==> src/rtl/bcd_display_scan_pkg.sv <==
// Shared constants for the BCD display path: digit sizing and the
// active-high {g,f,e,d,c,b,a} segment patterns.
package bcd_display_scan_pkg;

  localparam int NBITS_COUNT = 4;
  localparam int NUM_DIGITS  = 4;

  localparam logic [6:0] SEG_0    = 7'b0111111;
  localparam logic [6:0] SEG_1    = 7'b0000110;
  localparam logic [6:0] SEG_2    = 7'b1011011;
  localparam logic [6:0] SEG_3    = 7'b1001111;
  localparam logic [6:0] SEG_4    = 7'b1100110;
  localparam logic [6:0] SEG_5    = 7'b1101101;
  localparam logic [6:0] SEG_6    = 7'b1111101;
  localparam logic [6:0] SEG_7    = 7'b0000111;
  localparam logic [6:0] SEG_8    = 7'b1111111;
  localparam logic [6:0] SEG_9    = 7'b1101111;
  localparam logic [6:0] SEG_DASH = 7'b1000000;
  localparam logic [6:0] SEG_OFF  = 7'b0000000;

  typedef logic [1:0] digit_idx_t;

endpackage

==> src/rtl/bcd_display_scan_to_7seg.sv <==
// Combinational BCD digit to 7-segment decode; non-BCD codes render as a dash.
module bcd_to_7seg
  import bcd_display_scan_pkg::*;
(
  input  logic [NBITS_COUNT-1:0] bcd,
  output logic [6:0]             seg
);

  always_comb begin
    seg = SEG_DASH;
    case (bcd)
      4'd0: seg = SEG_0;
      4'd1: seg = SEG_1;
      4'd2: seg = SEG_2;
      4'd3: seg = SEG_3;
      4'd4: seg = SEG_4;
      4'd5: seg = SEG_5;
      4'd6: seg = SEG_6;
      4'd7: seg = SEG_7;
      4'd8: seg = SEG_8;
      4'd9: seg = SEG_9;
      default: seg = SEG_DASH;
    endcase
  end

endmodule

==> src/rtl/bcd_display_scan.sv <==
// Multiplexed 4-digit BCD display scanner with frame-synchronous digit
// capture, leading-zero blanking and registered seg/an outputs.
module bcd_display_scan
  import bcd_display_scan_pkg::*;
#(
  parameter int SCAN_DIV = 4,
  parameter int NDIGITS  = NUM_DIGITS
) (
  input  logic                           clk,
  input  logic                           reset,
  input  logic                           enable,
  input  logic                           blank_lz,
  input  logic [NDIGITS*NBITS_COUNT-1:0] digits,
  output logic [6:0]                     seg,
  output logic [NDIGITS-1:0]             an
);

  localparam int PW = (SCAN_DIV > 1) ? $clog2(SCAN_DIV) : 1;
  localparam logic [PW-1:0] PS_MAX = PW'(SCAN_DIV - 1);

  logic [PW-1:0]                    ps_q, ps_d;
  digit_idx_t                       idx_q, idx_d;
  logic [NDIGITS*NBITS_COUNT-1:0]   shadow_q, shadow_d;
  logic [6:0]                       seg_q, seg_d;
  logic [NDIGITS-1:0]               an_q, an_d;

  logic                             ps_wrap;
  logic [NBITS_COUNT-1:0]           cur_digit;
  logic [6:0]                       cur_seg;
  logic [NDIGITS-1:0]               blank;

  assign ps_wrap   = (ps_q == PS_MAX);
  assign cur_digit = shadow_q[{idx_q, 2'b00} +: NBITS_COUNT];

  bcd_to_7seg u_dec (
    .bcd (cur_digit),
    .seg (cur_seg)
  );

  // A digit is blanked only if it and every more-significant digit are zero.
  always_comb begin
    blank = '0;
    for (int i = NDIGITS - 1; i >= 1; i--) begin
      if (i == NDIGITS - 1)
        blank[i] = blank_lz && (shadow_q[i*NBITS_COUNT +: NBITS_COUNT] == '0);
      else
        blank[i] = blank[i+1] && (shadow_q[i*NBITS_COUNT +: NBITS_COUNT] == '0);
    end
  end

  always_comb begin
    ps_d     = ps_q;
    idx_d    = idx_q;
    shadow_d = shadow_q;
    if (enable) begin
      ps_d = ps_wrap ? '0 : ps_q + PW'(1);
      if (ps_wrap) begin
        idx_d = idx_q + 2'd1;
        // New digits are taken only at the frame boundary to avoid torn frames.
        if (idx_q == 2'd3)
          shadow_d = digits;
      end
    end
  end

  always_comb begin
    seg_d = SEG_OFF;
    an_d  = '0;
    if (enable && !blank[idx_q]) begin
      seg_d = cur_seg;
      an_d  = NDIGITS'(1) << idx_q;
    end
  end

  always_ff @(posedge clk or posedge reset) begin
    if (reset) begin
      ps_q     <= '0;
      idx_q    <= '0;
      shadow_q <= '0;
      seg_q    <= '0;
      an_q     <= '0;
    end else begin
      ps_q     <= ps_d;
      idx_q    <= idx_d;
      shadow_q <= shadow_d;
      seg_q    <= seg_d;
      an_q     <= an_d;
    end
  end

  assign seg = seg_q;
  assign an  = an_q;

endmodule

==> config.mk <==
export PLATFORM = ihp-sg13g2
export DESIGN_NAME = bcd_display_scan
export DESIGN_NICKNAME = d
export VERILOG_FILES = /design/src/rtl/bcd_display_scan_pkg.sv /design/src/rtl/bcd_display_scan_to_7seg.sv /design/src/rtl/bcd_display_scan.sv
export SDC_FILE = /design/constraint.sdc
export NUM_CORES = 1
export LEC_CHECK = 0
export ABC_AREA = 1
export BUFFER_PORTS_ARGS = -buffer_cell sg13g2_buf_1
export CAP_MARGIN = 20
export CORE_ASPECT_RATIO = 1.4
export CORE_UTILIZATION = 45
export DETAILED_ROUTE_END_ITERATION = 6
export PLACE_DENSITY = 0.68
export SLEW_MARGIN = 20
export SYNTH_ARGS = -nofsm -noshare
export SYNTH_HDL_FRONTEND = slang
export SYNTH_SLANG_ARGS = --single-unit
==> constraint.sdc <==
create_clock -name clk -period 1.8 [get_ports clk]
set_clock_uncertainty 0.15 [all_clocks]
set_input_delay 0.27 -clock clk [delete_from_list [all_inputs] [get_ports clk]]
set_output_delay 0.27 -clock clk [all_outputs]
set_load 0.01 [all_outputs]
==> summary.txt, run 1 <==
outcome - completed
Hold Startpoint - digits[13]
syn_nets - 181
Synth top area share - 55.2%
CTS Buffer Depth - 2
DP HPWL - 3700 um
H-tree Lvls - 3
Post-DP Area - 2960 um2
Worst-Skew Late Latency - 0.22 ns
Gates resized, CTS repair - 0
PwrDens - 872 nW/um2
max-fanout violation count - 0
Comb power frac - 32.8%
Synth area leaders - dfrbpq_1 (55%), mux2_1 (7.9%), nand2_1 (6.9%)
flops & latches, synth - 31
slowest stage delay, CP - 0.27 ns
grt total ovfl - 0
first-pass GRT wire length - 7190 um
Setup CP Type - flop to flop
via count - 1117
first-iteration detailed-routing DRC count - 80
setup TNS - 0 ns
critical path capture point type - flop
Worst EP required - 1.74 ns
Post-synth top flop - dfrbpq_1
clock network power share - 12.3%
Post-synth top cells - dfrbpq_1 (31), nand2_1 (26), nor2_1 (24)
Seq pwr share - 54.9%
WL Metal2 - 2600 um
share of cells above drive strength 1 - 12.2%
clock-pin slew on the worst setup and hold paths - 0.04 ns
cell-internal power - 1.92 mW
post-synthesis cell count - 161
core area - 5970 um2
hold_buf cts - 0
Leak Pwr - 191 nW
Sw Pwr - 776 uW
Starting Density - 46.1%
R2R setup slack - 0.40 ns
r2r endpoint - seg[3]
All-Layer GR Usage - 5.38%
Final GP Congestion - 0.493
Reg2Reg Depth - 9
Metal4 wire len - 136 um
IO Pins - 31
Via density - 5.45
critical path launch point type - flop
beginning of the critical path - idx_q[0]
peak supply drop - 8.18 mV
Horiz. Die Dim - 101 um
worst hold stages - 3
CTS Sinks - 31
warnings from Yosys - 1
Buffers on Ports - 30
register area share after synthesis - 55.2%
Rows - 24
# Taps - 0
CTS tree - built
RSZ-0062 raised after global routing - no
vias in the first global route - 1180
DRT antenna net count - 0
initial antenna violation count - 0
Slew Limit Headroom - 90.3%
switching part of the total - 28.7%
Inserted Diodes - 0
full die area - 12900 um2
Routed wire per std cell - 21.4 um
MaxCap Viol Count - 0
most used cell, CP - nand2_2
Tightest Pin Transition - 0.243 ns
Cell Chain, Critical Path - buf_1 > nor2_1 > nand2_1 > nand2_2 > nor2_1 > nand2_2 > nand2b_2 > nand2_2 > a21oi_1
Final nets - 226
top-count cell post-synth - dfrbpq_1
total setup buffers inserted after CTS - 0
Tmin final - 1.40 ns
drt drc - 0
Period Utilization, post-route - 77.7%
final hold violations - 0
largest net degree at the start of global routing - 9
cell area after synthesis - 2750 um2
cell area after layout - 3090 um2
post-synth cell types - 22
family with the most delay on the worst path - simple AND/OR/NAND/NOR gates
Max Fanout on Critical Path - 8
P&R area growth vs syn - 12.5%
routed wl Metal3 - 1660 um
critical path arrival - 1.34 ns
drt total wl - 4400 um
Die Ht - 127 um
Fill cells - 359
Synth area leader - dfrbpq_1
final max-slew violation count - 0
Root Driver - buf_4
Hold Crit Endpoint - shadow_q[13]
CP Buf/Inv Count - 1
Setup-failing EPs final - 0
Pre-antenna DRT Iters - 4
Reg2Reg Launch Point - idx_q[0]
slowest CP cell - dfrbpq_1
Syn Area/Cell - 17.1 um2
Peak Freq - 715 MHz
CTS Buf Count - 9
HP Class - input port to flop
[power groups by stage]
stage | sequential (mW) | combinational [mW] | clock (mW)
floorplan | 1.47 | 0.721 | 0
global placement | 1.49 | 0.856 | 0
detailed placement | 1.49 | 0.890 | 0
CTS | 1.49 | 0.893 | 0.343
global route | 1.51 | 1.01 | 0.368
finish | 1.48 | 0.887 | 0.332
[cell families (layout without fill, tap and decap cells)]
group           after synthesis  after routing  synth area share [%]
mux                          12             12                  7.92
simple gates                 82             82                  24.8
xor+xnor                      3              3                  1.58
flops                        31             31                  55.2
buf+inv                      19             63                  5.81
compound gates               14             14                  4.62
[stage by stage]
step                      util (%)  setup WS, ns  hold slack (ns)  power (mW)  cells
after detailed placement      49.6         0.334            0.127        2.38    195
after floorplan                  -         0.636            0.106        2.19    161
after global placement        49.6         0.392            0.117        2.34    195
after CTS                     51.9         0.408           0.0654        2.72    205
after global routing          51.9         0.273           0.0538        2.89    205
final                         51.9         0.401           0.0762        2.70    205
[cell type report]
class	count	area, um2	area share (%)
clock buffer	9	131	4.22
clock inverter	1	5.44	0.176
inverter	15	88.9	2.87
multi-input combinational	111	1070	34.6
sequential	31	1520	49.1
timing repair buffer	38	279	9.03
[placed cells by master (no fill, tap or decap)]
cell and instances:
nor3_1 3, nor2b_1 3, buf_2 2, nor2_2 2, nor2_1 24, nand3_1 12, nand2b_2 1, o21ai_1 4
inv_1 14, nand2b_1 2, mux2_1 12, xor2_1 1, nand2_1 26, inv_2 1, a21oi_1 10, inv_4 1
nand2_2 7, buf_1 36, buf_4 9, dfrbpq_1 31, xnor2_1 2, nor2b_2 2
[how the worst max path moves through the flow]
stage | slack [ns] | cells past startpoint | to
after floorplan | 0.64 | 1 | an[0]
after global placement | 0.39 | 6 | shadow_q[9]
after detailed placement | 0.33 | 6 | shadow_q[1]
after CTS | 0.41 | 9 | seg[0]
after global routing | 0.27 | 9 | seg[0]
final | 0.40 | 9 | seg[3]
[layer usage]
layer	share of wire (%)	global-route usage, %
Metal4	3.1	0
Metal2	59	15.5
Metal5	0	0
Metal3	38	7.36
[flip-flops by register name, summed over array words and instances (netlist names)]
name and count:
ps_q 2, shadow_q 16, an 4, seg 7
idx_q 2
[tightest hold or removal path: cells and delay by family]
family	cells	cell delay (ns)
AO/OA/AOI/OAI	1	0.03
AND/OR/NAND/NOR	1	0.06
buffers and inverters	1	0.05
No activity file was read; power rests on OpenSTA's default activity.
==> inputs of run 2 (changes only) <==
==> constraint.sdc (replaced) <==
create_clock -name clk -period 1.4 [get_ports clk]
set_clock_uncertainty 0.15 [all_clocks]
set_input_delay 0.21 -clock clk [delete_from_list [all_inputs] [get_ports clk]]
set_output_delay 0.21 -clock clk [all_outputs]
set_load 0.01 [all_outputs]
==> run 2 against run 1 <==
Against the previous run:
- cell count rose by 0.98%
- via count rose by 7.3%
- hold slack got worse by 0.058 ns
- non-clock buffer count rose by 2
- combinational power rose by 30%
- core utilization rose by 0.67 points
- sequential power rose by 29%
- design area rose by 1.3%
- clock power rose by 30%
- maximum frequency rose by 10%
- largest cell class unchanged
- largest power group unchanged
==> summary.txt, run 2 (same netlist as run 1, synthesis figures left out) <==
first-pass GRT wire length - 7420 um (+3.2%)
drt drc - 0 (unchanged)
MaxCap Viol Count - 0 (unchanged)
critical path capture point type - flop
first-iteration detailed-routing DRC count - 97 (+21%)
Inserted Diodes - 0 (unchanged)
PwrDens - 1120 nW/um2 (+28%)
DRT antenna net count - 0 (unchanged)
Peak Freq - 786 MHz (+10%)
Top reg by flops - shadow_q
Hold Crit Endpoint - shadow_q[13]
H-tree Lvls - 3 (unchanged)
Seq pwr share - 54.7% (-0.2 points)
Setup-failing EPs final - 0 (unchanged)
RSZ-0062 raised after global routing - no
Gates resized, CTS repair - 0 (unchanged)
CTS Sinks - 31 (unchanged)
# Taps - 0 (unchanged)
Setup CP Type - flop to flop
Max Fanout on Critical Path - 7 (-1)
All-Layer GR Usage - 5.44% (+0.057 points)
switching part of the total - 29.2% (+0.46 points)
IO Pins - 31 (unchanged)
grt total ovfl - 0 (unchanged)
share of cells above drive strength 1 - 12.6% (+0.37 points)
CTS Buffer Depth - 2 (unchanged)
worst hold stages - 3 (unchanged)
full die area - 12900 um2 (unchanged)
initial antenna violation count - 0 (unchanged)
placed cell count - 196 (+0.51%)
Pre-antenna DRT Iters - 4 (unchanged)
Comb power frac - 33.0% (+0.2 points)
Reg2Reg Launch Point - idx_q[1]
Hold Startpoint - digits[13]
cell area after layout - 3130 um2 (+1.3%)
Tmin final - 1.27 ns (-0.127 ns)
Root Driver - buf_4
Worst EP required - 1.35 ns (-0.39 ns)
outcome - completed
cell-internal power - 2.48 mW (+29%)
Routed wire per std cell - 21.8 um (+1.7%)
critical path arrival - 1.22 ns (-0.12 ns)
HP Class - input port to flop
setup TNS - 0 ns (unchanged)
core area - 5970 um2 (unchanged)
Slew Limit Headroom - 91.3% (+0.96 points)
Starting Density - 46.1% (unchanged)
Horiz. Die Dim - 101 um (unchanged)
Fill cells - 347 (-3.3%)
commonest non-fill, non-tap cell in the layout - buf_1
drt total wl - 4520 um (+2.7%)
Tightest Pin Transition - 0.219 ns (-0.0240 ns)
Reg2Reg Depth - 9 (unchanged)
max-fanout violation count - 0 (unchanged)
Die Ht - 127 um (unchanged)
Layout Cells excl Fill - 207 (+0.98%)
Rows - 24 (unchanged)
Worst-Skew Late Latency - 0.22 ns (about the same)
clock-pin slew on the worst setup and hold paths - 0.04 ns (about the same)
peak supply drop - 9.36 mV (+14%)
largest net degree at the start of global routing - 9 (unchanged)
via count - 1198 (+7.3%)
r2r endpoint - seg[1]
final hold violations - 0 (unchanged)
CTS tree - built
Period Utilization, post-route - 90.9% (+13 points)
Sw Pwr - 1.02 mW (+32%)
clock network power share - 12.4% (about the same)
P&R area growth vs syn - 14.0%
DP HPWL - 3690 um (-0.22%)
critical path launch point type - flop
max reg flops - 16 (unchanged)
final max-slew violation count - 0 (unchanged)
CTS Buf Count - 9 (unchanged)
vias in the first global route - 1184 (+0.34%)
Buffers on Ports - 30 (unchanged)
R2R setup slack - 0.13 ns (-0.27 ns)
Via density - 5.79 (+6.2%)
Final GP Congestion - 0.494 (+0.16%)
Final nets - 228 (+0.88%)
Leak Pwr - 192 nW (+0.36%)
commonest non-fill, non-tap cells in the layout - buf_1 (36), dfrbpq_1 (31), nand2_1 (26), nor2_1 (24), inv_1 (14)
Post-DP Area - 2980 um2 (+0.80%)
## run 2: critical path, stage by stage (launching register included)
cell      delay, ns
dfrbpq_1       0.28
buf_1          0.17
nand3_1        0.14
nand2_2        0.06
inv_1          0.04
nand2_2        0.05
nand3_1        0.10
nand2_2        0.07
nand2_1        0.05
nand2_1        0.04
## run 2: cell type report
type	count	area, um2	area share, %
Timing Repair Buffer	40	319	10.2
Inverter	15	88.9	2.84
Multi-Input combinational cell	111	1070	34.2
Sequential cell	31	1520	48.5
Clock buffer	9	131	4.17
Clock inverter	1	5.44	0.174
## run 2: worst max path at each step
stage          slack, ns  depth (start not counted)          end  startpoint
2_1_floorplan       0.30                          1        an[0]       reset
3_3_place_gp        0.17                          9       seg[1]    idx_q[1]
3_5_place_dp        0.13                          6  shadow_q[9]      enable
4_1_cts             0.14                          8       seg[1]    idx_q[0]
5_1_grt            0.003                          8       seg[0]    idx_q[1]
6_report            0.13                          9       seg[1]    idx_q[1]
## run 2: power groups by stage
stage,clock [mW],combinational [mW],sequential (mW)
floorplan,0,0.926,1.89
global placement,0,1.10,1.92
detailed placement,0,1.15,1.93
CTS,0.446,1.15,1.92
global route,0.480,1.29,1.95
finish,0.433,1.15,1.91
## run 2: timing repair
item / 4_1_cts / 5_1_grt
setup buffers: 0 / 0
hold endpoints to repair: 0 / 1
hold buffers: 0 / 1
## run 2: per-layer routing
layer	vias to the layer above	GRT usage [%]	routed length, um
Metal3	23	7.28	1830
Metal2	540	15.9	2610
Metal5	-	0	0
Metal1	635	-	-
Metal4	0	0	82
## run 2: stage by stage
| step | util, % | hold slack (ns) | power, mW | worst slack, ns |
|---|---|---|---|---|
| floorplan | - | 0.106 | 2.82 | 0.296 |
| global placement | 50.0 | 0.115 | 3.02 | 0.174 |
| detailed placement | 50.0 | 0.129 | 3.07 | 0.126 |
| CTS | 52.3 | 0.0104 | 3.51 | 0.142 |
| global route | 52.5 | 0.00764 | 3.72 | 0.00266 |
| finish | 52.5 | 0.0185 | 3.50 | 0.128 |
==> inputs of run 3 (changes only) <==
--- a/config.mk
+++ b/config.mk
@@ -5,13 +5,12 @@
 export SDC_FILE = /design/constraint.sdc
 export NUM_CORES = 1
 export LEC_CHECK = 0
-export ABC_AREA = 1
+export ABC_AREA = 0
 export BUFFER_PORTS_ARGS = -buffer_cell sg13g2_buf_1
 export CAP_MARGIN = 20
-export CORE_ASPECT_RATIO = 1.4
-export CORE_UTILIZATION = 45
+export CORE_UTILIZATION = 54
 export DETAILED_ROUTE_END_ITERATION = 6
-export PLACE_DENSITY = 0.68
+export PLACE_DENSITY = 0.8
 export SLEW_MARGIN = 20
 export SYNTH_ARGS = -nofsm -noshare
 export SYNTH_HDL_FRONTEND = slang
==> run 3 against run 2 <==
Against the previous run:
- hold slack improved by 0.0026 ns
- core utilization rose by 13 points
- synthesized area down 4.4%
- non-clock buffer count is 17 higher
- first-iteration DRC count shrank 55%
- worst setup slack better by 0.032 ns
- flip-flop and latch count stayed put
- cell count down 17%
- die area down 15%
- count of clock-buffer cells in the layout unchanged
- wire length down 11%
- largest power group unchanged
- highest routed layer unchanged
==> summary.txt, run 3 <==
drt total wl - 4040 um (-11%)
Top reg by flops - shadow_q
Starting Density - 55.9% (+9.8 points)
critical path launch point type - flop
CTS Buffer Depth - 2 (unchanged)
All-Layer GR Usage - 5.88% (+0.44 points)
HP Class - input port to flop
switching part of the total - 26.5% (-2.7 points)
syn_nets - 133 (-27%)
slowest stage delay, CP - 0.28 ns (about the same)
clock-pin slew on the worst setup and hold paths - 0.05 ns (about the same)
commonest non-fill, non-tap cells in the layout - buf_1 (49), dfrbpq_1 (30), mux2_1 (16), buf_2 (10), nand2_1 (8)
Horiz. Die Dim - 105 um (+3.7%)
drt drc - 0 (unchanged)
area of the multi-input gates - 954 um2 (-11%)
Synth area leaders - dfrbpq_1 (58%), mux2_1 (11%), mux4_1 (5.8%)
routed wl Metal3 - 1740 um (-4.8%)
register area share after synthesis - 57.8% (+2.5 points)
beginning of the critical path - idx_q[1]
Rows - 18 (-25%)
post-synth cell types - 27 (+23%)
PwrDens - 1140 nW/um2 (+2.1%)
setup TNS - 0 ns (unchanged)
DP HPWL - 3180 um (-14%)
peak supply drop - 7.53 mV (-20%)
Setup CP Type - flop to flop
post-synthesis cell count - 113 (-30%)
Pre-antenna DRT Iters - 4 (unchanged)
cell-internal power - 2.57 mW (+3.6%)
cell area after synthesis - 2630 um2 (-4.4%)
Routed wire per std cell - 23.5 um (+7.7%)
MaxCap Viol Count - 0 (unchanged)
Buffers on Ports - 30 (unchanged)
clock network power share - 8.8% (-3.6 points)
Period Utilization, post-route - 88.6% (-2.3 points)
first-iteration detailed-routing DRC count - 44 (-55%)
Slew Limit Headroom - 91.3% (about the same)
Metal4 wire len - 28 um (-66%)
Die Ht - 105 um (-18%)
P&R area growth vs syn - 16.6%
Hold Startpoint - digits[3]
largest net degree at the start of global routing - 9 (unchanged)
final hold violations - 0 (unchanged)
# Taps - 0 (unchanged)
full die area - 11000 um2 (-15%)
Cell Chain, Critical Path - mux4_1 > buf_1 > o21ai_1 > o21ai_1 > a221oi_1
Worst EP required - 1.34 ns (about the same)
initial antenna violation count - 0 (unchanged)
Inserted Diodes - 0 (unchanged)
DRT antenna net count - 0 (unchanged)
Leak Pwr - 121 nW (-37%)
Comb power frac - 34.0% (+1.0 points)
grt total ovfl - 0 (unchanged)
Place WS - 0.0528 ns (-0.0731 ns)
IO Pins - 31 (unchanged)
Post-synth top flop - dfrbpq_1
CP Buf/Inv Count - 1 (-1)
Final WS setup - 0.159 ns (+0.0318 ns)
share of cells above drive strength 1 - 8.14% (-4.4 points)
max reg flops - 16 (unchanged)
critical path arrival - 1.18 ns (-0.04 ns)
Fill cells - 224 (-35%)
outcome - completed
Synth top area share - 57.8% (+2.5 points)
cell area after layout - 3060 um2 (-2.2%)
Reg area - 1520 um2 (+0.12%)
Final nets - 193 (-15%)
vias in the first global route - 1087 (-8.2%)
final max-slew violation count - 0 (unchanged)
Post-DP Area - 2860 um2 (-4.0%)
first-pass GRT wire length - 6850 um (-7.8%)
top-count cell post-synth - dfrbpq_1
CTS tree - built
Tmin final - 1.24 ns (-0.0318 ns)
Root Driver - buf_2
CTS Buf Count - 9 (unchanged)
via count - 1014 (-15%)
Sw Pwr - 925 uW (-9.4%)
CTS Sinks - 31 (unchanged)
WL Metal2 - 2270 um (-13%)
family with the most delay on the worst path - multiplexers
commonest non-fill, non-tap cell in the layout - buf_1
Syn Area/Cell - 23.3 um2 (+36%)
Synth area leader - dfrbpq_1
slowest CP cell - mux4_1
max-fanout violation count - 0 (unchanged)
Reg2Reg Launch Point - idx_q[1]
RSZ-0062 raised after global routing - no
core area - 4700 um2 (-21%)
highest routed layer - Metal4
most used cell, CP - o21ai_1
Setup-failing EPs final - 0 (unchanged)
Fin Hold WS - 0.0212 ns (+0.00262 ns)
Power Total - 3.49 mW (-0.19%)
Max Fanout on Critical Path - 8 (+1)
H-tree Lvls - 3 (unchanged)
Via density - 5.90 (+1.9%)
warnings from Yosys - 1 (unchanged)
Worst-Skew Late Latency - 0.23 ns (about the same)
Seq pwr share - 57.2% (+2.5 points)
Peak Freq - 806 MHz (+2.6%)
Tightest Pin Transition - 0.218 ns (-0.000185 ns)
critical path capture point type - flop
flops & latches, synth - 31 (unchanged)
Final GP Congestion - 0.493 (-0.22%)
Post-synth top cells - dfrbpq_1 (31), mux2_1 (16), nand2_1 (8)
## run 3: changes by cell type after synthesis, moves of 4 or more
cell	change
a21oi_1	-4
nand2_2	-7
nor2_1	-22
mux2_1	+4
inv_1	-10
nand3_1	-10
mux4_1	+4
nand2_1	-18
a22oi_1	+4
## run 3: per-stage QoR
| stage | cells | util (%) |
|---|---|---|
| after global routing | 172 | 65.2 |
| after global placement | 154 | 60.8 |
| after detailed placement | 154 | 60.8 |
| after CTS | 164 | 62.7 |
| after floorplan | 113 | - |
| final | 172 | 65.2 |
## run 3: power by group through the flow
stage                     clock [mW]  combinational, mW  sequential, mW
final                          0.307               1.19            2.00
after global routing           0.356               1.34            2.04
after CTS                      0.320               1.17            2.00
after detailed placement           0               1.16            2.02
after global placement             0               1.12            2.01
after floorplan                    0               1.02            1.96
## run 3: timing repair
| action | 4_1_cts | 5_1_grt |
|---|---|---|
| hold buffers | 0 | 6 |
| endpoints found under the hold margin | 0 | 6 |
| resized for setup | 0 | 1 |
| setup endpoints to repair | 0 | 10 |
| setup buffers | 0 | 2 |
## run 3: cell type report
| cell class | count | area share, % |
|---|---|---|
| Clock buffer | 9 | 2.66 |
| Timing Repair Buffer | 57 | 15.9 |
| Clock inverter | 1 | 0.178 |
| Inverter | 3 | 0.533 |
| Sequential cell | 31 | 49.6 |
| Multi-Input combinational cell | 71 | 31.1 |
## run 3: cell families after synthesis
| logic type | after synthesis | share of synthesized area (%) |
|---|---|---|
| AOI/OAI and AO/OA | 22 | 8.76 |
| and+or+nand+nor | 25 | 8.49 |
| DFF | 31 | 57.8 |
| xor gates and xnor gates | 4 | 2.21 |
| muxes | 20 | 16.8 |
| buffers and inverters | 11 | 5.94 |
## run 3: metal layers
layer	global-route usage (%)	vias to the layer above
Metal1	-	556
Metal2	15.6	448
Metal3	8.78	10
Metal4	0	0
Metal5	0	-
## run 3: path summary, 6_finish.rpt
| check | end | slack, ns | cells past startpoint |
|---|---|---|---|
| max | seg[3] | 0.16 | 5 |
| min | shadow_q[3] | 0.02 | 2 |
| max reg2reg | seg[3] | 0.16 | 5 |
| min reg2reg | ps_q[1] | 0.17 | 1 |
| max in group asynchronous | seg[5] | 0.66 | 3 |
| min in group asynchronous | shadow_q[7] | 0.15 | 2 |
